Note: the PDK is modified. The flow below ran on IHP SG13G2 with a modified .lib file, in which the cells' delays, pin capacitances and power were randomly rescaled. The results are therefore not those of the original IHP SG13G2. The other PDK files (.lef, .gds, wire RC) are unchanged.

<file path="config.mk">
export PLATFORM = ihp-sg13g2
export DESIGN_NAME = cu_seq_flat
export DESIGN_NICKNAME = d
export VERILOG_FILES = /design/src/rtl/cu_if.sv /design/src/rtl/cu_seq.sv /design/src/flat_wrapper.sv
export SDC_FILE = /design/constraint.sdc
export NUM_CORES = 1
export LEC_CHECK = 0
export BUFFER_PORTS_ARGS = -buffer_cell sg13g2_buf_2
export CORE_UTILIZATION = 35
export DETAILED_ROUTE_END_ITERATION = 7
export GPL_ROUTABILITY_DRIVEN = 1
export GPL_TIMING_DRIVEN = 0
export LIB_FILES = /design/modified/sg13g2_stdcell_typ_1p20V_25C.lib
export PLACE_DENSITY = 0.63
export SYNTH_ARGS = -nofsm -noshare
export SYNTH_HDL_FRONTEND = slang
export SYNTH_SLANG_ARGS = --single-unit
</file>
<file path="constraint.sdc">
create_clock -name clk -period 1.1 [get_ports clk]
set_input_delay 0.11 -clock clk [delete_from_list [all_inputs] [get_ports clk]]
set_output_delay 0.11 -clock clk [all_outputs]
set_load 0.01 [all_outputs]
</file>
<file path="src/rtl/cu_if.sv">
// cu_if: decode-stage bundle between the instruction decoder and the control unit.
interface cu_if #(parameter int OPW = 4);
    logic [OPW-1:0] opcode;
    logic valid, interrupt;
    logic ALU_src, reg_write, MEMR, MEMW, MTR, Branch, Out, In, PushPop, PushPc, PopPc, Spop;
    logic flg_push, flg_pop, vec_load, stall, flush, int_ack;
    logic [1:0] beat, state;
    modport master (
        output opcode, valid, interrupt,
        input ALU_src, reg_write, MEMR, MEMW, MTR, Branch, Out, In, PushPop, PushPc, PopPc, Spop,
        input flg_push, flg_pop, vec_load, stall, flush, int_ack, beat, state
    );
    modport slave (
        input opcode, valid, interrupt,
        output ALU_src, reg_write, MEMR, MEMW, MTR, Branch, Out, In, PushPop, PushPc, PopPc, Spop,
        output flg_push, flg_pop, vec_load, stall, flush, int_ack, beat, state
    );
endinterface

</file>
<file path="src/rtl/cu_seq.sv">
// cu_seq: decode-stage control unit; single-cycle decode plus multi-beat CALL/RET/RETI/interrupt stack sequencing.
module cu_seq #(
    parameter int OPW      = 4,
    parameter int PC_BEATS = 2,
    parameter int SAVE_FLG = 1
) (
    input logic clk,
    input logic rst_n,
    cu_if.slave bus
);
    typedef enum logic [1:0] {IDLE = 2'b00, PUSH = 2'b01, POP = 2'b10, INT = 2'b11} st_t;
    typedef struct packed {
        logic alu_src, reg_write, memr, memw, mtr, branch, out, in, push_pop, push_pc, pop_pc, spop;
        logic flg_push, flg_pop, vec_load, stall, flush, int_ack;
        logic [1:0] beat, state;
    } ctl_t;
    localparam logic [2:0] NPC = 3'(PC_BEATS);
    localparam logic [2:0] LAST = 3'(PC_BEATS - 1);
    localparam bit FLG = SAVE_FLG != 0;
    st_t st, st_n;
    logic [2:0] cnt, cnt_n;
    logic reti, reti_n, int_pend, pend, op_ok, last, single;
    logic [3:0] op;
    ctl_t c;
    assign op = bus.opcode[3:0];
    assign op_ok = bus.valid && (bus.opcode >> 4) == '0;
    assign pend = int_pend | bus.interrupt;
    always_comb begin
        c = '0;
        c.state = st;
        st_n = st;
        cnt_n = cnt;
        reti_n = reti;
        last = 1'b0;
        single = 1'b0;
        case (st)
            IDLE: begin
                if (pend) begin
                    c.int_ack = 1'b1;
                    c.stall = 1'b1;
                    st_n = INT;
                    cnt_n = '0;
                end else if (op_ok) begin
                    case (op)
                        4'h2: c.reg_write = 1'b1;
                        4'h3: c.out = 1'b1;
                        4'h4: {c.in, c.reg_write} = 2'b11;
                        4'h5: {c.alu_src, c.reg_write} = 2'b11;
                        4'h6: {c.memw, c.push_pop, c.spop} = 3'b111;
                        4'h7: {c.memr, c.mtr, c.reg_write, c.spop} = 4'b1111;
                        4'h8: c.branch = 1'b1;
                        4'hB: {c.memr, c.mtr, c.reg_write} = 3'b111;
                        4'hC: c.memw = 1'b1;
                        4'h9: begin
                            {c.memw, c.push_pop, c.push_pc, c.spop} = 4'b1111;
                            single = PC_BEATS == 1;
                            {c.branch, c.flush, c.stall} = {single, single, !single};
                            st_n = single ? IDLE : PUSH;
                            cnt_n = single ? 3'd0 : 3'd1;
                        end
                        4'hA, 4'hE: begin
                            {c.memr, c.pop_pc, c.spop} = 3'b111;
                            reti_n = op == 4'hE;
                            single = PC_BEATS == 1 && !(op == 4'hE && FLG);
                            {c.flush, c.stall} = {single, !single};
                            st_n = single ? IDLE : POP;
                            cnt_n = single ? 3'd0 : 3'd1;
                        end
                        default: ;
                    endcase
                end
            end
            PUSH: begin
                {c.memw, c.push_pop, c.push_pc, c.spop} = 4'b1111;
                c.beat = cnt[1:0];
                last = cnt == LAST;
                c.branch = last;
            end
            POP: begin
                if (cnt < NPC) begin
                    {c.memr, c.pop_pc, c.spop} = 3'b111;
                    c.beat = cnt[1:0];
                    last = cnt == LAST && !(reti && FLG);
                end else begin
                    {c.memr, c.spop, c.flg_pop} = 3'b111;
                    last = 1'b1;
                end
            end
            INT: begin
                if (cnt < NPC) begin
                    {c.memw, c.push_pc, c.push_pop, c.spop} = 4'b1111;
                    c.beat = cnt[1:0];
                end else if (FLG && cnt == NPC) begin
                    {c.memw, c.push_pop, c.spop, c.flg_push} = 4'b1111;
                end else begin
                    c.vec_load = 1'b1;
                    last = 1'b1;
                end
            end
        endcase
        if (st != IDLE) begin
            c.flush = last;
            c.stall = !last;
            st_n = last ? IDLE : st;
            cnt_n = last ? 3'd0 : cnt + 3'd1;
        end
    end
    always_ff @(posedge clk) begin
        if (!rst_n) begin
            st <= IDLE;
            cnt <= '0;
            reti <= 1'b0;
            int_pend <= 1'b0;
        end else begin
            st <= st_n;
            cnt <= cnt_n;
            reti <= reti_n;
            int_pend <= c.int_ack ? 1'b0 : pend;
        end
    end
    // Outputs are forced low while reset is asserted so no partial beat leaks out.
    assign {bus.ALU_src, bus.reg_write, bus.MEMR, bus.MEMW, bus.MTR, bus.Branch, bus.Out, bus.In,
            bus.PushPop, bus.PushPc, bus.PopPc, bus.Spop, bus.flg_push, bus.flg_pop, bus.vec_load,
            bus.stall, bus.flush, bus.int_ack, bus.beat, bus.state} = rst_n ? c : '0;
endmodule
</file>
<file path="src/flat_wrapper.sv">
// flat-port wrapper written by rule: the top's interface ports become plain ports
module cu_seq_flat 
#(
    parameter int OPW      = 4,
    parameter int PC_BEATS = 2,
    parameter int SAVE_FLG = 1
)
  (clk, rst_n, bus_opcode, bus_valid, bus_interrupt, bus_ALU_src, bus_reg_write, bus_MEMR, bus_MEMW, bus_MTR, bus_Branch, bus_Out, bus_In, bus_PushPop, bus_PushPc, bus_PopPc, bus_Spop, bus_flg_push, bus_flg_pop, bus_vec_load, bus_stall, bus_flush, bus_int_ack, bus_beat, bus_state);
  cu_if #(.OPW(OPW)) bus_i ();
  input logic clk;
  input logic rst_n;
  input wire logic [$bits(bus_i.opcode)-1:0] bus_opcode;
  input wire logic [$bits(bus_i.valid)-1:0] bus_valid;
  input wire logic [$bits(bus_i.interrupt)-1:0] bus_interrupt;
  output wire logic [$bits(bus_i.ALU_src)-1:0] bus_ALU_src;
  output wire logic [$bits(bus_i.reg_write)-1:0] bus_reg_write;
  output wire logic [$bits(bus_i.MEMR)-1:0] bus_MEMR;
  output wire logic [$bits(bus_i.MEMW)-1:0] bus_MEMW;
  output wire logic [$bits(bus_i.MTR)-1:0] bus_MTR;
  output wire logic [$bits(bus_i.Branch)-1:0] bus_Branch;
  output wire logic [$bits(bus_i.Out)-1:0] bus_Out;
  output wire logic [$bits(bus_i.In)-1:0] bus_In;
  output wire logic [$bits(bus_i.PushPop)-1:0] bus_PushPop;
  output wire logic [$bits(bus_i.PushPc)-1:0] bus_PushPc;
  output wire logic [$bits(bus_i.PopPc)-1:0] bus_PopPc;
  output wire logic [$bits(bus_i.Spop)-1:0] bus_Spop;
  output wire logic [$bits(bus_i.flg_push)-1:0] bus_flg_push;
  output wire logic [$bits(bus_i.flg_pop)-1:0] bus_flg_pop;
  output wire logic [$bits(bus_i.vec_load)-1:0] bus_vec_load;
  output wire logic [$bits(bus_i.stall)-1:0] bus_stall;
  output wire logic [$bits(bus_i.flush)-1:0] bus_flush;
  output wire logic [$bits(bus_i.int_ack)-1:0] bus_int_ack;
  output wire logic [$bits(bus_i.beat)-1:0] bus_beat;
  output wire logic [$bits(bus_i.state)-1:0] bus_state;
  assign bus_i.opcode = bus_opcode;
  assign bus_i.valid = bus_valid;
  assign bus_i.interrupt = bus_interrupt;
  assign bus_ALU_src = bus_i.ALU_src;
  assign bus_reg_write = bus_i.reg_write;
  assign bus_MEMR = bus_i.MEMR;
  assign bus_MEMW = bus_i.MEMW;
  assign bus_MTR = bus_i.MTR;
  assign bus_Branch = bus_i.Branch;
  assign bus_Out = bus_i.Out;
  assign bus_In = bus_i.In;
  assign bus_PushPop = bus_i.PushPop;
  assign bus_PushPc = bus_i.PushPc;
  assign bus_PopPc = bus_i.PopPc;
  assign bus_Spop = bus_i.Spop;
  assign bus_flg_push = bus_i.flg_push;
  assign bus_flg_pop = bus_i.flg_pop;
  assign bus_vec_load = bus_i.vec_load;
  assign bus_stall = bus_i.stall;
  assign bus_flush = bus_i.flush;
  assign bus_int_ack = bus_i.int_ack;
  assign bus_beat = bus_i.beat;
  assign bus_state = bus_i.state;
  cu_seq #(.OPW(OPW), .PC_BEATS(PC_BEATS), .SAVE_FLG(SAVE_FLG)) u_core (.clk(clk), .rst_n(rst_n), .bus(bus_i));
endmodule
</file>
<file path="ihp-sg13g2_excerpts/config.mk">
# Some lines of ihp-sg13g2/config.mk
# A value set with ?= is a default, which the design's own settings replace.
export DONT_USE_CELLS += \
sg13g2_lgcp_1 \
sg13g2_sighold \
sg13g2_slgcp_1 \
sg13g2_dfrbp_2
export CORE_MARGIN ?= 17.5
export PLACE_DENSITY ?= 0.65
export MIN_ROUTING_LAYER    ?= Metal2
export MAX_ROUTING_LAYER    ?= Metal5
</file>
<file path="ihp-sg13g2_excerpts/tech.lef">
# Some lines of ihp-sg13g2/lef/sg13g2_tech.lef
LAYER Metal2
  TYPE ROUTING ;
  DIRECTION VERTICAL ;
  PITCH 0.48 ;
  WIDTH 0.20 ;
END Metal2
LAYER Metal3
  TYPE ROUTING ;
  DIRECTION HORIZONTAL ;
  PITCH 0.42 ;
  WIDTH 0.20 ;
END Metal3
LAYER Metal4
  TYPE ROUTING ;
  DIRECTION VERTICAL ;
  PITCH 0.48 ;
  WIDTH 0.20 ;
END Metal4
LAYER Metal5
  TYPE ROUTING ;
  DIRECTION HORIZONTAL ;
  PITCH 0.42 ;
  WIDTH 0.20 ;
END Metal5
# Some lines of ihp-sg13g2/lef/sg13g2_stdcell.lef
SITE CoreSite
  CLASS CORE ;
  SIZE 0.48 BY 3.78 ;
END CoreSite
</file>
<file path="ihp-sg13g2_excerpts/setRC.tcl">
# Some lines of ihp-sg13g2/setRC.tcl
# kohm/um and pF/um, for estimates until the routed wires are extracted.
set_layer_rc -layer Metal2 -resistance 2.53519E-03 -capacitance 1.69121E-04
set_layer_rc -layer Metal3 -resistance 1.54329E-03 -capacitance 1.82832E-04
set_layer_rc -layer Metal4 -resistance 6.31424E-04 -capacitance 1.66454E-04
set_layer_rc -layer Metal5 -resistance 6.84051E-04 -capacitance 8.57431E-05
set_wire_rc -signal -resistance 2.07259E-03 -capacitance 1.73072E-04
set_wire_rc -clock -resistance 2.48603E-03 -capacitance 1.44812E-04
</file>
<file path="ihp-sg13g2_excerpts/modified/cells.lib">
/* modified .lib (not the original values) */
/* Excerpt of the modified library that the flow read. It holds, for a selection of cell families,
   the type with the most instances after synthesis of run 1. Some cells of the worst setup path
   after synthesis of run 1 are included. Some of that path's arcs have their delay table, with only
   the index points near the path's slews and loads. Of an arc's conditions, only those that set its
   delay on the path are kept. Further tables are examples, with their first few index points only.
   Other cells, attributes and tables are omitted. */
/* /design/modified/sg13g2_stdcell_typ_1p20V_25C.lib (modified) */
library (sg13g2_stdcell_typ_1p20V_25C) {
  delay_model : table_lookup;
  capacitive_load_unit (1,pf);
  leakage_power_unit : "1pW";
  time_unit : "1ns";
  voltage_unit : "1V";
  nom_voltage : 1.2;
  power_lut_template (POWER_7x7ds1) {
    variable_1 : input_transition_time;
    variable_2 : total_output_net_capacitance;
  }
  lu_table_template (TIMING_DELAY_7x7ds1) {
    variable_1 : input_net_transition;
    variable_2 : total_output_net_capacitance;
  }
  power_lut_template (passive_POWER_7x1ds1) {
    variable_1 : input_transition_time;
  }
  cell (sg13g2_a21oi_1) {
    area : 9.072;
    cell_leakage_power : 90.4368;
    pin (Y) {
      direction : "output";
      function : "!((A1*A2)+B1)";
      max_capacitance : 0.3;
      timing () {
        related_pin : "A1";
        timing_sense : negative_unate;
        timing_type : combinational;
        cell_rise (TIMING_DELAY_7x7ds1) {
          index_1 ("0.0186, 0.0966, 0.174");
          index_2 ("0.001, 0.0234");
          values ( \
            "0.0337753, 0.128666", \
            "0.0523064, 0.152037", \
            "0.0624504, 0.171685" \
          );
        }
      }
      internal_power () {
        related_pin : "B1";
        rise_power (POWER_7x7ds1) {
          index_1 ("0.0186, 0.0966");
          index_2 ("0.001, 0.0234");
          values ( \
            "0.00280007, 0.00335874", \
            "0.00272585, 0.00304801" \
          );
        }
      }
    }
    pin (A1) {
      direction : "input";
      capacitance : 0.00259197;
    }
    pin (A2) {
      direction : "input";
      capacitance : 0.00262256;
    }
    pin (B1) {
      direction : "input";
      capacitance : 0.00247533;
    }
  }
  cell (sg13g2_and2_1) {
    area : 9.072;
    cell_leakage_power : 118.345;
    pin (X) {
      direction : "output";
      function : "(A*B)";
      max_capacitance : 0.3;
      timing () {
        related_pin : "B";
        timing_sense : positive_unate;
        timing_type : combinational;
        cell_rise (TIMING_DELAY_7x7ds1) {
          index_1 ("0.0186, 0.0966, 0.174");
          index_2 ("0.001, 0.0234");
          values ( \
            "0.061652, 0.121545", \
            "0.0885503, 0.14913", \
            "0.106888, 0.16851" \
          );
        }
      }
    }
    pin (A) {
      direction : "input";
      capacitance : 0.00211032;
    }
    pin (B) {
      direction : "input";
      capacitance : 0.00210498;
    }
  }
  cell (sg13g2_buf_1) {
    area : 7.2576;
    cell_leakage_power : 112.523;
    pin (X) {
      direction : "output";
      function : "A";
      max_capacitance : 0.3;
      timing () {
        related_pin : "A";
        timing_sense : positive_unate;
        timing_type : combinational;
        cell_rise (TIMING_DELAY_7x7ds1) {
          index_1 ("0.0186, 0.0966, 0.174");
          index_2 ("0.001, 0.0234");
          values ( \
            "0.0347906, 0.0807205", \
            "0.058082, 0.10446", \
            "0.0726516, 0.119545" \
          );
        }
      }
    }
    pin (A) {
      direction : "input";
      capacitance : 0.00230866;
    }
  }
  cell (sg13g2_dfrbpq_1) {
    area : 48.9888;
    cell_leakage_power : 561.568;
    pin (Q) {
      direction : "output";
      function : "IQ";
      max_capacitance : 0.3;
      timing () {
        related_pin : "CLK";
        timing_sense : non_unate;
        timing_type : rising_edge;
        cell_fall (TIMING_DELAY_7x7ds1) {
          index_1 ("0.0186, 0.0966, 0.174");
          index_2 ("0.001, 0.0234");
          values ( \
            "0.177428, 0.240486", \
            "0.220678, 0.283881", \
            "0.249754, 0.312923" \
          );
        }
      }
    }
    pin (CLK) {
      direction : "input";
      capacitance : 0.00196647;
      internal_power () {
        rise_power (passive_POWER_7x1ds1) {
          index_1 ("0.0186, 0.0966");
          values ( \
            "0.0115991, 0.0111935" \
          );
        }
      }
    }
    pin (D) {
      direction : "input";
      capacitance : 0.00100793;
    }
    pin (RESET_B) {
      direction : "input";
      capacitance : 0.00361153;
    }
    ff (IQ,IQN) {
      clear : "RESET_B'";
      clocked_on : "CLK";
      next_state : "D";
    }
  }
  cell (sg13g2_inv_1) {
    area : 5.4432;
    cell_leakage_power : 45.3623;
    pin (Y) {
      direction : "output";
      function : "!(A)";
      max_capacitance : 0.3;
      timing () {
        related_pin : "A";
        timing_sense : negative_unate;
        timing_type : combinational;
        cell_rise (TIMING_DELAY_7x7ds1) {
          index_1 ("0.0186, 0.0966");
          index_2 ("0.001, 0.0234, 0.039");
          values ( \
            "0.0148066, 0.0611258, 0.0922586", \
            "0.02868, 0.0917129, 0.124086" \
          );
        }
      }
    }
    pin (A) {
      direction : "input";
      capacitance : 0.00263805;
    }
  }
  cell (sg13g2_mux2_1) {
    area : 18.144;
    cell_leakage_power : 209.388;
    pin (X) {
      direction : "output";
      function : "(!S*A0)+(S*A1)";
      max_capacitance : 0.3;
      timing () {
        related_pin : "S";
        timing_sense : negative_unate;
        timing_type : combinational;
        when : "(A0 * !A1)";
        cell_rise (TIMING_DELAY_7x7ds1) {
          index_1 ("0.0186, 0.0966, 0.174");
          index_2 ("0.001, 0.0234");
          values ( \
            "0.131741, 0.210677", \
            "0.169704, 0.248758", \
            "0.193313, 0.272338" \
          );
        }
      }
    }
    pin (A0) {
      direction : "input";
      capacitance : 0.00239127;
    }
    pin (A1) {
      direction : "input";
      capacitance : 0.00248076;
    }
    pin (S) {
      direction : "input";
      capacitance : 0.00434327;
    }
  }
  cell (sg13g2_nand2b_1) {
    area : 9.072;
    cell_leakage_power : 113.184;
    pin (Y) {
      direction : "output";
      function : "!(!A_N*B)";
      max_capacitance : 0.3;
    }
    pin (A_N) {
      direction : "input";
      capacitance : 0.00186101;
    }
    pin (B) {
      direction : "input";
      capacitance : 0.00251106;
    }
  }
  cell (sg13g2_nand4_1) {
    area : 10.8864;
    pin (Y) {
      direction : "output";
      function : "!(A*B*C*D)";
      max_capacitance : 0.3;
      timing () {
        related_pin : "C";
        timing_sense : negative_unate;
        timing_type : combinational;
        cell_fall (TIMING_DELAY_7x7ds1) {
          index_1 ("0.0966, 0.174");
          index_2 ("0.001, 0.0234");
          values ( \
            "0.101695, 0.278489", \
            "0.11908, 0.303775" \
          );
        }
      }
    }
    pin (A) {
      direction : "input";
      capacitance : 0.00238295;
    }
    pin (B) {
      direction : "input";
      capacitance : 0.00249858;
    }
    pin (C) {
      direction : "input";
      capacitance : 0.00251413;
    }
    pin (D) {
      direction : "input";
      capacitance : 0.00248945;
    }
  }
  cell (sg13g2_nor2_1) {
    area : 7.2576;
    cell_leakage_power : 63.8511;
    pin (Y) {
      direction : "output";
      function : "!(A+B)";
      max_capacitance : 0.3;
    }
    pin (A) {
      direction : "input";
      capacitance : 0.00218929;
    }
    pin (B) {
      direction : "input";
      capacitance : 0.00210172;
    }
  }
  cell (sg13g2_nor4_2) {
    area : 21.7728;
    pin (Y) {
      direction : "output";
      function : "!(A+B+C+D)";
      max_capacitance : 0.6;
      timing () {
        related_pin : "A";
        timing_sense : negative_unate;
        timing_type : combinational;
        cell_rise (TIMING_DELAY_7x7ds1) {
          index_1 ("0.0186, 0.0966, 0.174");
          index_2 ("0.001, 0.0468");
          values ( \
            "0.0745067, 0.258696", \
            "0.0915622, 0.27612", \
            "0.10272, 0.289208" \
          );
        }
      }
    }
    pin (A) {
      direction : "input";
      capacitance : 0.00414639;
    }
    pin (B) {
      direction : "input";
      capacitance : 0.00411636;
    }
    pin (C) {
      direction : "input";
      capacitance : 0.00408388;
    }
    pin (D) {
      direction : "input";
      capacitance : 0.00398446;
    }
  }
  cell (sg13g2_o21ai_1) {
    area : 9.072;
    cell_leakage_power : 159.566;
    pin (Y) {
      direction : "output";
      function : "!((A1+A2)*B1)";
      max_capacitance : 0.3;
      timing () {
        related_pin : "A1";
        timing_sense : negative_unate;
        timing_type : combinational;
        cell_rise (TIMING_DELAY_7x7ds1) {
          index_1 ("0.0186, 0.0966");
          index_2 ("0.001, 0.0234, 0.039");
          values ( \
            "0.051468, 0.172193, 0.254858", \
            "0.0734182, 0.197145, 0.280027" \
          );
        }
      }
      internal_power () {
        related_pin : "B1";
        rise_power (POWER_7x7ds1) {
          index_1 ("0.0186, 0.0966");
          index_2 ("0.001, 0.0234, 0.039");
          values ( \
            "0.00169162, 0.0022046, 0.00219698", \
            "0.00153842, 0.00196884, 0.00200777" \
          );
        }
      }
    }
    pin (A1) {
      direction : "input";
      capacitance : 0.00246123;
    }
    pin (A2) {
      direction : "input";
      capacitance : 0.00243864;
    }
    pin (B1) {
      direction : "input";
      capacitance : 0.00234303;
    }
  }
  cell (sg13g2_or2_1) {
    area : 9.072;
    cell_leakage_power : 98.8097;
    pin (X) {
      direction : "output";
      function : "(A+B)";
      max_capacitance : 0.3;
      timing () {
        related_pin : "A";
        timing_sense : positive_unate;
        timing_type : combinational;
        cell_rise (TIMING_DELAY_7x7ds1) {
          index_1 ("0.0186, 0.0966");
          index_2 ("0.001, 0.0234");
          values ( \
            "0.054112, 0.117447", \
            "0.0897892, 0.153627" \
          );
        }
      }
    }
    pin (A) {
      direction : "input";
      capacitance : 0.00237;
    }
    pin (B) {
      direction : "input";
      capacitance : 0.00220524;
    }
  }
  cell (sg13g2_tiehi) {
    area : 7.2576;
    cell_leakage_power : 56.9048;
    pin (L_HI) {
      direction : "output";
      function : "1";
    }
  }
  cell (sg13g2_xnor2_1) {
    area : 14.5152;
    cell_leakage_power : 140.232;
    pin (Y) {
      direction : "output";
      function : "!(A^B)";
      max_capacitance : 0.3;
      timing () {
        related_pin : "A";
        timing_sense : non_unate;
        timing_type : combinational;
        cell_rise (TIMING_DELAY_7x7ds1) {
          index_1 ("0.0186, 0.0966");
          index_2 ("0.001, 0.0234, 0.039");
          values ( \
            "0.0500444, 0.171502, 0.254239", \
            "0.0753828, 0.201096, 0.284169" \
          );
        }
      }
    }
    pin (A) {
      direction : "input";
      capacitance : 0.00460987;
    }
    pin (B) {
      direction : "input";
      capacitance : 0.00417241;
    }
  }
}
</file>
Results with the modified .lib:
# Yosys cells after proc, flatten, opt, wreduce, memory -nomap -nowiden
# Cells that the tools add are included.
dict set report classes {
  addsub 1
  order_cmp 1
  eq_ne 18
  n_mux 59
  bitwise_logic 3
  n_reduce_logical 23
}
# operator n
set op_table {}
lappend op_table {{1-bit 2-to-1 mux} 28}
lappend op_table {{4-bit equality test, second input constant} 6}
lappend op_table {{12-bit 2-to-1 mux} 2}
lappend op_table {{2-bit 2-to-1 mux} 12}
lappend op_table {{22-bit 2-to-1 mux} 1}
lappend op_table {{3-bit 2-to-1 mux} 7}
lappend op_table {{4-bit by 3-bit equality test with 1-bit output, second input constant} 4}
lappend op_table {{2-bit OR reduction} 6}
lappend op_table {{5-bit OR reduction} 2}
lappend op_table {{1-bit one-hot mux with 3 select lines} 3}
lappend op_table {{4-bit by 2-bit equality test with 1-bit output, second input constant} 2}
lappend op_table {{2-bit one-hot mux with 2 select lines} 2}
lappend op_table {{4-bit AND reduction} 2}
lappend op_table {{1-bit one-hot mux with 2 select lines} 3}
lappend op_table {{2-bit one-hot mux with 3 select lines} 1}
lappend op_table {{3-bit nonzero test} 2}
lappend op_table {{3-bit OR reduction} 2}
lappend op_table {{2-bit equality test, second input constant} 2}
lappend op_table {{2-bit nonzero test} 2}
lappend op_table {{4-bit nonzero test} 1}
lappend op_table {{4-bit OR reduction} 1}
lappend op_table {{3-bit by 1-bit adder with 3-bit output, second input constant} 1}
lappend op_table {{3-bit by 1-bit equality test with 1-bit output, second input constant} 1}
lappend op_table {{3-bit by 2-bit equality test with 1-bit output, second input constant} 1}
lappend op_table {{other kinds (9)} 11}
dict set report word_totals {
  ff_bits 7
  out_inout_bits 22
  elab_cells 109
}

# Logic depth before layout (Yosys ltp)
# Gate-level depths: netlist of run 1.
dict set report logic_depth {
  ltp_word 8
  mapped_depth 5
  mapped_depth_nobuf 4
}

# Worst setup path before layout of run 1
# No wires, ideal clock.
dict set report synth_timing {
  kind {register to register}
  startpoint {register u_core.st[1]}
  endpoint {register u_core.reti}
  arrival_time_ps 727
  required_ps 968
  slack_ps 241
  path_stages_with_launch 5
  cell_sequence {dfrbpq_1 -> nor4_2 -> nand4_1 -> mux2_1 -> and2_1}
}
dict set report synth_between {
  elab_chain_len 2
}
# element line
set synth_rtl {}
lappend synth_rtl {{start: declaration} cu_seq.sv:20} ;# st_t st, st_n;
lappend synth_rtl {{start signal: assignment} cu_seq.sv:115} ;# st <= st_n;
lappend synth_rtl {{2-bit logical NOT} cu_seq.sv:36} ;# case (st)
lappend synth_rtl {{4-bit AND reduction (no source line)} -}
lappend synth_rtl {{end signal: assignment} cu_seq.sv:117} ;# reti <= reti_n;
lappend synth_rtl {{end: declaration} cu_seq.sv:22} ;# logic reti, reti_n, int_pend, pend, op_ok, last, single;
# No other way between the ends.
# A chain may end at the register's enable or synchronous reset.

# Worst setup path in the final report of run 1
dict set report layout_timing {
  startpoint {register u_core.st[0]}
  endpoint {output bus_MTR}
}
dict set report layout_between {
  elab_chain_len 3
}
# element line
set layout_rtl {}
lappend layout_rtl {{2-bit logical NOT} cu_seq.sv:36}
lappend layout_rtl {{1-bit 2-to-1 mux} cu_seq.sv:36}
lappend layout_rtl {{22-bit 2-to-1 mux} cu_seq.sv:124} ;# bus.stall, bus.flush, bus.int_ack, bus.beat, bus.state} = rst_n ? c : '0;
lappend layout_rtl {{end: declaration} flat_wrapper.sv:19} ;# output wire logic [$bits(bus_i.MTR)-1:0] bus_MTR;
# No other way between the ends.

# The excerpt's cells in the synthesized netlist of run 1
# cell n total_area_um2
set synth_cells_by_type {}
lappend synth_cells_by_type {a21oi_1 17 154.2}
lappend synth_cells_by_type {o21ai_1 12 108.9}
lappend synth_cells_by_type {nor2_1 11 79.8}
lappend synth_cells_by_type {nand2b_1 10 90.7}
lappend synth_cells_by_type {inv_1 9 49.0}
lappend synth_cells_by_type {dfrbpq_1 7 342.9}
lappend synth_cells_by_type {buf_1 7 50.8}
lappend synth_cells_by_type {nand4_1 3 32.7}
lappend synth_cells_by_type {and2_1 3 27.2}
lappend synth_cells_by_type {or2_1 3 27.2}
lappend synth_cells_by_type {xnor2_1 2 29.0}
lappend synth_cells_by_type {nor4_2 1 21.8}
lappend synth_cells_by_type {mux2_1 1 18.1}
lappend synth_cells_by_type {tiehi 1 7.3}
lappend synth_cells_by_type {{types not in the excerpt (10)} 46 440.7}
lappend synth_cells_by_type {total 133 1480.4}

# Slew, load and delay along the worst setup path after synthesis of run 1
# No wires, ideal clock.
dict set report synth_launch {
  kind {register to register}
  launch_clk_at_ns 0.0000
}
# cell arc edges input_slew_ns load_pF arc_delay_ns out_arrival_ns
set synth_arcs {}
lappend synth_arcs {dfrbpq_1 {CLK -> Q} {rise -> fall} 0.0000 0.0091 0.1898 0.1898}
lappend synth_arcs {nor4_2 {A -> Y} {fall -> rise} 0.0432 0.0149 0.1358 0.3256}
lappend synth_arcs {nand4_1 {C -> Y} {rise -> fall} 0.1243 0.0069 0.1554 0.4809}
lappend synth_arcs {mux2_1 {S -> X} {fall -> rise} 0.1154 0.0022 0.1795 0.6604}
lappend synth_arcs {and2_1 {B -> X} {rise -> rise} 0.0340 0.0010 0.0670 0.7274}
dict set report synth_capture {
  arrival_time_ns 0.7274
  required_ns 0.9683
  slack_ns 0.2409
}

Results with the modified .lib:
==> metrics.txt, run 1 <==
Pins Over Slew Limit=0; GRT Max-Usage Layer=Metal2; Startpoint Class=register; Syn Inst Count=approximately 130; Die ar.=10000 um2; Clk Latency, worst-skew pair=around 100 ps; Hold Path End=u_core.cnt[2]$_SDFFE_PN0P_; Post-synth top cells=a21oi_1 (17), o21ai_1 (12), nor2_1 (11); Die H=about 100 um; non-filler cells, final=182; distinct cell type count after synthesis=24; TritonCTS clock tree=done; yosys warns=1; WL Metal3=roughly 1.8 mm; pin count of the biggest net entering global routing=9; Net Sw Power=approximately 0.00023 W; Setup crit end kind=output port; area delta synth->final=27.8%; worst-path maximum fanout=7; vias in the first global route=1081; status=finished, final reports clean; final period utilization=0.926; Synth top area share=0.232; Worst-Margin Slew=188 ps; R2R Setup Slk=150 ps; WL/cell=~23 um; RR Startpoint=u_core.st[0]$_SDFFE_PN0P_; Root Driver=buf_2; layout cell share with drive strength beyond 1=0.176; Lkg Pwr=between 100 and 150 nW; Max-slew headroom=0.925; Reg2Reg Depth=5; CP Class=register to output port; worst path required time=between 900 and 1000 ps; Routed Antenna Nets=0; cell taking the most area after synthesis=dfrbpq_1; Metal4 WL=around 220 um; critical path's top delay family=simple AND/OR/NAND/NOR gates; Total GRT Usage=0.0590; Vias=roughly 1100; register share of total power=0.514; Initial Utilization=0.381; row count=16; Pint=0.000556 W; Fin. Hold Viols=0; hold depth=3; GR Layer Usage Metal2=0.148; FMAX=between 0.9 and 1 GHz; grt Metal4 use=0; global-route wire length before repair=6.48 mm; Metal3 usage=0.0946; TritonCTS Buffers=3; fin nets=191; hold crit path type=input port to register; crit path buf inv count=2; placed cell count=about 180; # DRC=0; final setup vio count=0; well tap count=0; Max VDD drop=between 0.006 and 0.007 V; post-layout min period=slightly above 1000 ps; Clock Tree Buf Depth=2; ranking of synthesized cells by area=dfrbpq_1 (23%), a21oi_1 (10%), o21ai_1 (7.4%); hold wc startpoint=rst_n; # diodes=0; I/O pin cnt=30; highest cell delay on the worst timing path=about 200 ps; Sw Ratio=0.292; Final Skew=2.56 ps; power share of the combinational group=0.352; vias per cell=6.05; GPL Wtd Cong=about 0.46; initial antenna violation count=0; Cell Chain, Critical Path=nor4_2 > and2_1 > buf_1 > nand2_1 > nor4_1 > buf_2; pins over their fanout limit=0; PortBufs=28; Seq cells post-synth=7; Top FF cell, synth=dfrbpq_1; Total Wirelength=about 4.1 mm; Core Area=a little under 4000 um2; Clock transition at path regs=about 30 ps; grt ovf=0; FF-to-FF End=u_core.reti$_SDFFE_PN0P_; clk sinks=7; DRT Pass-1 Iters=4; netlist area before placement=~1500 um2; dpl hpwl=3.43 mm; critical path arrival=between 900 and 1000 ps; Seq/Total Area, Yosys=0.232; H-tree levels=1; Power Density=415 nW/um2; Max Cap Viol=0; critical path's slowest cell=dfrbpq_1; CTS resizes=0; top-count cell post-synth=a21oi_1; Min Hold Slack=162 ps; drt initial violations=105; Synth Area per Inst=around 11 um2; die width=~100 um; Clock Power Share=0.134; Metal2 WL=~2.1 mm
worst reg2reg max path, delay by kind of cell (launching register included):
family / cells / stage delay [ps]
and+or+nand+nor: 3 / 350
buffers and inverters: 1 / 100
muxes: 1 / 190
DFF: 1 / 200
through the flow:
step | cell area, um2 | setup TNS, ps | total power (W) | setup slack (ps) | util
finish | 1890 | 0 | 0.000785 | 81.4 | 0.486
detailed placement | 1850 | 0 | 0.000679 | 97.5 | 0.476
floorplan | 1520 | 0 | 0.000574 | 241 | -
global route | 1890 | -8.46 | 0.000837 | -5.13 | 0.486
global placement | 1780 | 0 | 0.000661 | 152 | 0.457
CTS | 1890 | 0 | 0.000789 | 1.95 | 0.485
cell usage in the layout, fill, tap and decap left out, types with 9 or more instances in the layout:
cell / netlist / routed
buf_2: 0 / 31
buf_1: 7 / 19
a21oi_1: 17 / 17
o21ai_1: 12 / 12
nor2_1: 11 / 11
nand2b_1: 10 / 10
nand2_1: 10 / 10
inv_1: 9 / 9
nor3_1: 9 / 9
power groups by stage:
| stage | Clock, W | Combinational [W] | Sequential [W] |
|---|---|---|---|
| 3_5_place_dp | 0 | 0.000272 | 0.000407 |
| 3_3_place_gp | 0 | 0.000250 | 0.000411 |
| 2_1_floorplan | 0 | 0.000167 | 0.000407 |
| 4_1_cts | 0.000113 | 0.000273 | 0.000403 |
| 6_report | 0.000105 | 0.000276 | 0.000404 |
| 5_1_grt | 0.000124 | 0.000309 | 0.000405 |
routing by layer:
layer,vias up,share of wire
Metal1,563,-
Metal2,489,0.50
Metal3,49,0.44
Metal4,0,0.054
Metal5,-,0
area by class of cell:
| cell class | count | area, um2 |
|---|---|---|
| Fill cell | 262 | 2000 |
| Multi-Input combinational cell | 109 | 1030 |
| Sequential cell | 7 | 343 |
| Timing Repair Buffer | 39 | 334 |
| Tie cell | 7 | 50.8 |
| Buffer | 7 | 50.8 |
| Inverter | 9 | 49.0 |
| Clock buffer | 4 | 34.5 |
worst max-delay path by stage:
stage                     slack [ps]  cells past startpoint                       from                        to
after floorplan                  240                      4  u_core.st[1]$_SDFFE_PN0P_  u_core.reti$_SDFFE_PN0P_
after detailed placement         100                      6  u_core.st[1]$_SDFFE_PN0P_                   bus_MTR
final                             80                      6  u_core.st[0]$_SDFFE_PN0P_                   bus_MTR
after global routing              -5                      6  u_core.st[0]$_SDFFE_PN0P_                   bus_MTR
after CTS                          2                      6  u_core.st[0]$_SDFFE_PN0P_                   bus_MTR
after global placement           150                      6  u_core.st[1]$_SDFFE_PN0P_                   bus_MTR
logic make-up after synthesis:
group	Yosys count	synth area share
other	1	0.00490
multiplexers	1	0.0123
AND/OR/NAND/NOR	71	0.440
XOR/XNOR	2	0.0196
buffers and inverters	16	0.0674
AO/OA/AOI/OAI	35	0.224
flip-flops	7	0.232
timing repair:
| item | 4_1_cts | 5_1_grt |
|---|---|---|
| pin swaps | 1 | 1 |
| endpoints found under the setup margin | 3 | 5 |
| setup buffers | 0 | 1 |
| hold buffers | 0 | 0 |
| cloned | 0 | 0 |
registers in the layout, indices dropped and copies added, names as in the netlist:
name,flops
u_core.reti,1
u_core.int_pend,1
u_core.cnt,3
u_core.st,2
No activity file was read; power rests on OpenSTA's default activity.
==> inputs of run 2 (changes only) <==
Settings changed: ABC_AREA set to 1, PLACE_DENSITY 0.63 to unset.
Results with the modified .lib:
==> run 2 against run 1 <==
Against the previous run: utilization shrank 1.7 points; worst setup slack gained 22 ps; register-to-register slack better by 50 ps; critical path depth rose by 4; via count decreased by 12%; synthesized cell count rose by 3.0%; total power increased by 49%; worst hold slack got worse by 6.8 ps; first-iteration DRC count grew 8.6%.
==> metrics.txt, run 2 <==
status=finished, final reports clean; vias in the first global route=970; Clk Latency, worst-skew pair=approximately 100 ps; clk sinks=7; PortBufs=29; ranking of synthesized cells by area=dfrbpq_1 (25%), nor2_1 (16%), inv_1 (12%); WL Metal3=between 1.5 and 2 mm; post-layout min period=roughly 1000 ps; CP Class=register to output port; Syn Inst Count=about 140; pin count of the biggest net entering global routing=9; distinct cell type count after synthesis=19; top-count cell post-synth=inv_1; Post-synth top cells=inv_1 (31), nor2_1 (30), nor3_1 (18); pre-CTS WS=between 150 and 200 ps; critical path's top delay family=simple AND/OR/NAND/NOR gates; Lkg Pwr=roughly 120 nW; most frequent CP cell=nor2_2; # diodes=0; global-route wire length before repair=5.73 mm; vias per cell=around 5.3; initial antenna violation count=0; Setup crit end kind=output port; Seq cells post-synth=7; crit path buf inv count=3; Metal4 WL=between 150 and 200 um; hold crit path type=input port to register; Clock transition at path regs=approximately 30 ps; largest registers=u_core.cnt x3, u_core.st x2; worst-path maximum fanout=5; multi-input logic area=approximately 840 um2; dpl hpwl=about 2.8 mm; Clock Tree Buf Depth=2; RR Startpoint=u_core.cnt[1]$_SDFFE_PN0P_; R2R Setup Slk=200 ps; worst path required time=990 ps; TritonCTS clock tree=done; Final Skew=around 5 ps; Max-slew headroom=0.932; DRT Pass-1 Iters=4; Startpoint Class=register; Post-CTS Hold Fix Bufs=0; Die H=around 98 um; Fin. Hold Viols=0; highest cell delay on the worst timing path=~230 ps; Biggest register=u_core.cnt; H-tree levels=1; fin nets=around 190; Routed Antenna Nets=0; most frequent cells in the layout=buf_2 (32), inv_1 (31), nor2_1 (30); cell taking the most area after synthesis=dfrbpq_1; Initial Utilization=0.365; drt initial violations=114; Root Driver=buf_2; Worst-Margin Slew=approximately 170 ps; well tap count=0; row count=16; most common cell after layout, fill and taps aside=buf_2; Seq/Total Area, Yosys=0.249; Vias=approximately 970; # fillers=between 200 and 300; final period utilization=0.906; Top FF cell, synth=dfrbpq_1; grt ovf=0; die width=97.7 um; Setup TNS=0 ps; # DRC=0; TritonCTS Buffers=3; pins over their fanout limit=0; hold wc startpoint=rst_n; hold depth=2; Synth top area share=0.249; Crit. Startpoint=u_core.st[0]$_SDFFE_PN0P_; I/O pin cnt=30; yosys warns=1; Cell Chain, Critical Path=nor2_2 > inv_2 > nor2_2 > nand2_2 > nor2_2 > nand2_2 > nor4_2 > nor2b_1 > inv_1 > buf_2; Max VDD drop=approximately 0.0039 V; Power Density=roughly 660 nW/um2; Final Worst Setup Slack=103 ps; WL/cell=~19 um; netlist area before placement=~1400 um2; area delta synth->final=28.6%; final setup vio count=0; FF-to-FF End=u_core.cnt[1]$_SDFFE_PN0P_; Metal2 WL=~1.7 mm; Register Area=345 um2; FMAX=roughly 1 GHz; Hold Path End=u_core.st[1]$_SDFFE_PN0P_; Total Wirelength=3.45 mm; layout cell share with drive strength beyond 1=0.230; number of flip-flops in the largest register=3; critical path arrival=roughly 900 ps; Die ar.=around 9600 um2; GPL Wtd Cong=0.519; Total GRT Usage=0.0545; critical path's slowest cell=dfrbpq_2; Synth Area per Inst=slightly above 10 um2; Reg2Reg Depth=6; Pins Over Slew Limit=0; Core Area=between 3000 and 4000 um2; Max Cap Viol=0
-- run 2: changes by cell type after synthesis, sizes merged, moves of 3 or more --
cell / change
inv: +24
nor2: +23
nand2b: -9
nor3: +9
o21ai: -9
a21oi: -8
buf: -6
nor2b: +5
and2: -3
nand4: -3
nor4: -3
or2: -3
-- run 2: metrics by stage --
stage               cell area [um2]  hold WS (ps)  power, W   util  std cells
floorplan                      1420           184  0.000849      -        143
global placement               1680           262   0.00101  0.446        172
detailed placement             1690           266   0.00103  0.448        173
CTS                            1730           154   0.00115  0.457        177
global route                   1770           155   0.00128  0.469        183
finish                         1770           155   0.00117  0.469        183
-- run 2: worst max path at each step --
| stage | end | cells past startpoint | slack, ps |
|---|---|---|---|
| global placement | bus_reg_write | 10 | 170 |
| floorplan | bus_MEMR | 9 | 310 |
| CTS | bus_reg_write | 10 | 30 |
| finish | bus_reg_write | 10 | 100 |
| global route | bus_MEMR | 10 | -2 |
| detailed placement | bus_reg_write | 10 | 150 |
-- run 2: logic make-up after synthesis --
group | after synthesis | synth area share
DFF | 7 | 0.249
other | 1 | 0.00527
buffers and inverters | 34 | 0.138
and+or+nand+nor | 79 | 0.494
AOI/OAI and AO/OA | 15 | 0.103
xor gates and xnor gates | 1 | 0.0105
-- run 2: report_power, final --
part           total [W]  internal, W  switching, W
Clock           0.000114    0.0000514     0.0000620
Combinational   0.000549     0.000233      0.000316
Sequential      0.000511     0.000469     0.0000420
Total            0.00117     0.000753      0.000420
-- run 2: area by class of cell --
type                    count  area share
tie cells                   7      0.0287
multi-input cells          95       0.472
plain buffers               1     0.00410
flip-flops and latches      7       0.195
inverters                  33       0.103
clock buffers               4      0.0195
repair buffers             36       0.177
-- run 2: what timing repair did --
| item | 4_1_cts | 5_1_grt |
|---|---|---|
| gates resized for setup | 0 | 1 |
| endpoints found under the setup margin | 0 | 5 |
| setup buffers | 0 | 6 |
-- run 2: worst reg2reg max path, stage delays in order, from the launching register on --
cell	delay, ps
dfrbpq_1	240
nor2_1	130
nor2b_1	90
nor2_1	30
nor3_1	140
nand2b_1	90
a21oi_1	50
-- run 2: per-layer routing --
layer / part of all wire / global-route usage
Metal2: 0.49 / 0.142
Metal3: 0.45 / 0.0832
Metal5: 0.0067 / 0
Metal4: 0.046 / 0
==> inputs of run 3 (changes only) <==
Settings changed: SETUP_SLACK_MARGIN set to 0.4.
Results with the modified .lib:
==> run 3 against run 2 <==
Against the previous run: count of clock-buffer cells in the layout unchanged; clock skew decreased by 1.1 ps; cell count increased by 9.8%; fmax grew 7.0%; largest cell class unchanged; highest routed layer is now Metal4.
==> metrics.txt, run 3 (synthesis gave the netlist of run 2 again) <==
vias per cell=5.13; highest cell delay on the worst timing path=roughly 210 ps; Final Skew=~3.8 ps; dpl hpwl=approximately 2.8 mm; # DRC=0; H-tree levels=1; Biggest register=u_core.cnt; Reg2Reg Depth=11; Worst-Margin Slew=~180 ps; Metal3 usage=0.0766; Cell Chain, Critical Path=nor2_2 > inv_2 > nor2_2 > nand2_2 > nor2_2 > nand2_2 > buf_1 > buf_2 > nor3_2 > buf_2; Total Wirelength=~4.0 mm; Pins Over Slew Limit=0; vias in the first global route=just under 1000; # fillers=between 200 and 250; Vias=between 1000 and 1500; critical path's slowest cell=dfrbpq_2; post-layout min period=~930 ps; grt Metal4 use=0.00105; row count=16; final setup vio count=0; final period utilization=0.847; Register Area=~350 um2; pin count of the biggest net entering global routing=9; most common cell after layout, fill and taps aside=buf_2; DRT Pass-1 Iters=4; area delta synth->final=51.9%; hold depth=3; Root Driver=buf_2; CP Class=register to output port; Clock transition at path regs=approximately 30 ps; drt initial violations=93; hold crit path type=input port to register; Fin. Hold Viols=0; Clk Latency, worst-skew pair=approximately 100 ps; FMAX=roughly 1.1 GHz; layout cell share with drive strength beyond 1=0.428; GRT Max-Usage Layer=Metal2; largest registers=u_core.cnt x3, u_core.st x2; WL/cell=approximately 20 um; global-route wire length before repair=5.98 mm; Setup TNS=0 ps; PortBufs=29; well tap count=0; worst path required time=990 ps; post-layout util=0.554; most frequent cells in the layout=buf_2 (41), inv_1 (25), nor2_1 (21); Routed Antenna Nets=0; Clock Tree Buf Depth=2; grt ovf=0; Max-slew headroom=0.930; # diodes=0; I/O pin cnt=30; number of flip-flops in the largest register=3; Setup crit end kind=output port; Core Area=3770 um2; Die H=between 90 and 100 um; Power Density=668 nW/um2; GPL Wtd Cong=roughly 0.47; Initial Utilization=0.365; worst-path maximum fanout=3; GR Layer Usage Metal2=0.162; pins over their fanout limit=0; clk sinks=7; Max Cap Viol=0; Total GRT Usage=0.0571; Lkg Pwr=108 nW; multi-input logic area=slightly below 1000 um2; critical path arrival=820 ps; status=finished, final reports clean; unrepaired setup endpoints after global routing=yes; Startpoint Class=register; initial antenna violation count=0; Die ar.=9550 um2; Max VDD drop=around 0.017 V; TritonCTS Buffers=3; fin nets=210; die width=97.7 um; TritonCTS clock tree=done; most frequent CP cell=nor2_2
-- run 3: final timing paths --
path	startpoint	to	slack, ps
setup / recovery	u_core.st[0]$_SDFFE_PN0P_	bus_Out	170
hold reg to reg	u_core.reti$_SDFFE_PN0P_	u_core.reti$_SDFFE_PN0P_	310
hold / removal	bus_interrupt	u_core.int_pend$_SDFF_PP0_	160
setup reg to reg	u_core.st[0]$_SDFFE_PN0P_	u_core.cnt[0]$_SDFFE_PN0P_	240
-- run 3: layer usage --
layer | part of all wire | routed length, um
Metal5 | 0 | 0
Metal4 | 0.044 | 179
Metal3 | 0.36 | 1460
Metal2 | 0.60 | 2400
-- run 3: power by group --
part / switching [W] / total (W) / internal [W]
registers: 0.0000388 / 0.000517 / 0.000478
logic: 0.000434 / 0.000779 / 0.000344
clock network: 0.0000498 / 0.000101 / 0.0000511
total: 0.000523 / 0.00140 / 0.000874
-- run 3: metrics by stage --
step / area (um2) / cells / hold slack [ps] / worst slack, ps / total power, W
final: 2090 / 201 / 158 / 168 / 0.00140
after global routing: 2090 / 201 / 159 / 108 / 0.00150
after CTS: 1910 / 190 / 155 / 170 / 0.00123
after detailed placement: 1700 / 173 / 261 / 192 / 0.00103
after global placement: 1690 / 172 / 258 / 204 / 0.00102
after floorplan: 1430 / 143 / 184 / 321 / 0.000856
-- run 3: timing repair --
item | CTS | global route
gates resized for setup | 17 | 27
endpoints found under the setup margin | 24 | 27
gates cloned | 0 | 0
pin swaps | 7 | 10
setup buffers | 13 | 11
hold buffers | 0 | 0
-- run 3: area by class of cell --
type | instances | area share
tie | 7 | 0.0243
buffer | 1 | 0.00347
clock buffer | 4 | 0.0165
timing repair buffer | 54 | 0.228
inverter | 33 | 0.0963
multi-input combinational | 95 | 0.463
sequential | 7 | 0.168
-- run 3: worst max-delay path, delay by kind of cell, from the launching register on --
kind	cells	cell delay [ps]
buf+inv	4	190
simple gates	6	310
flops	1	210
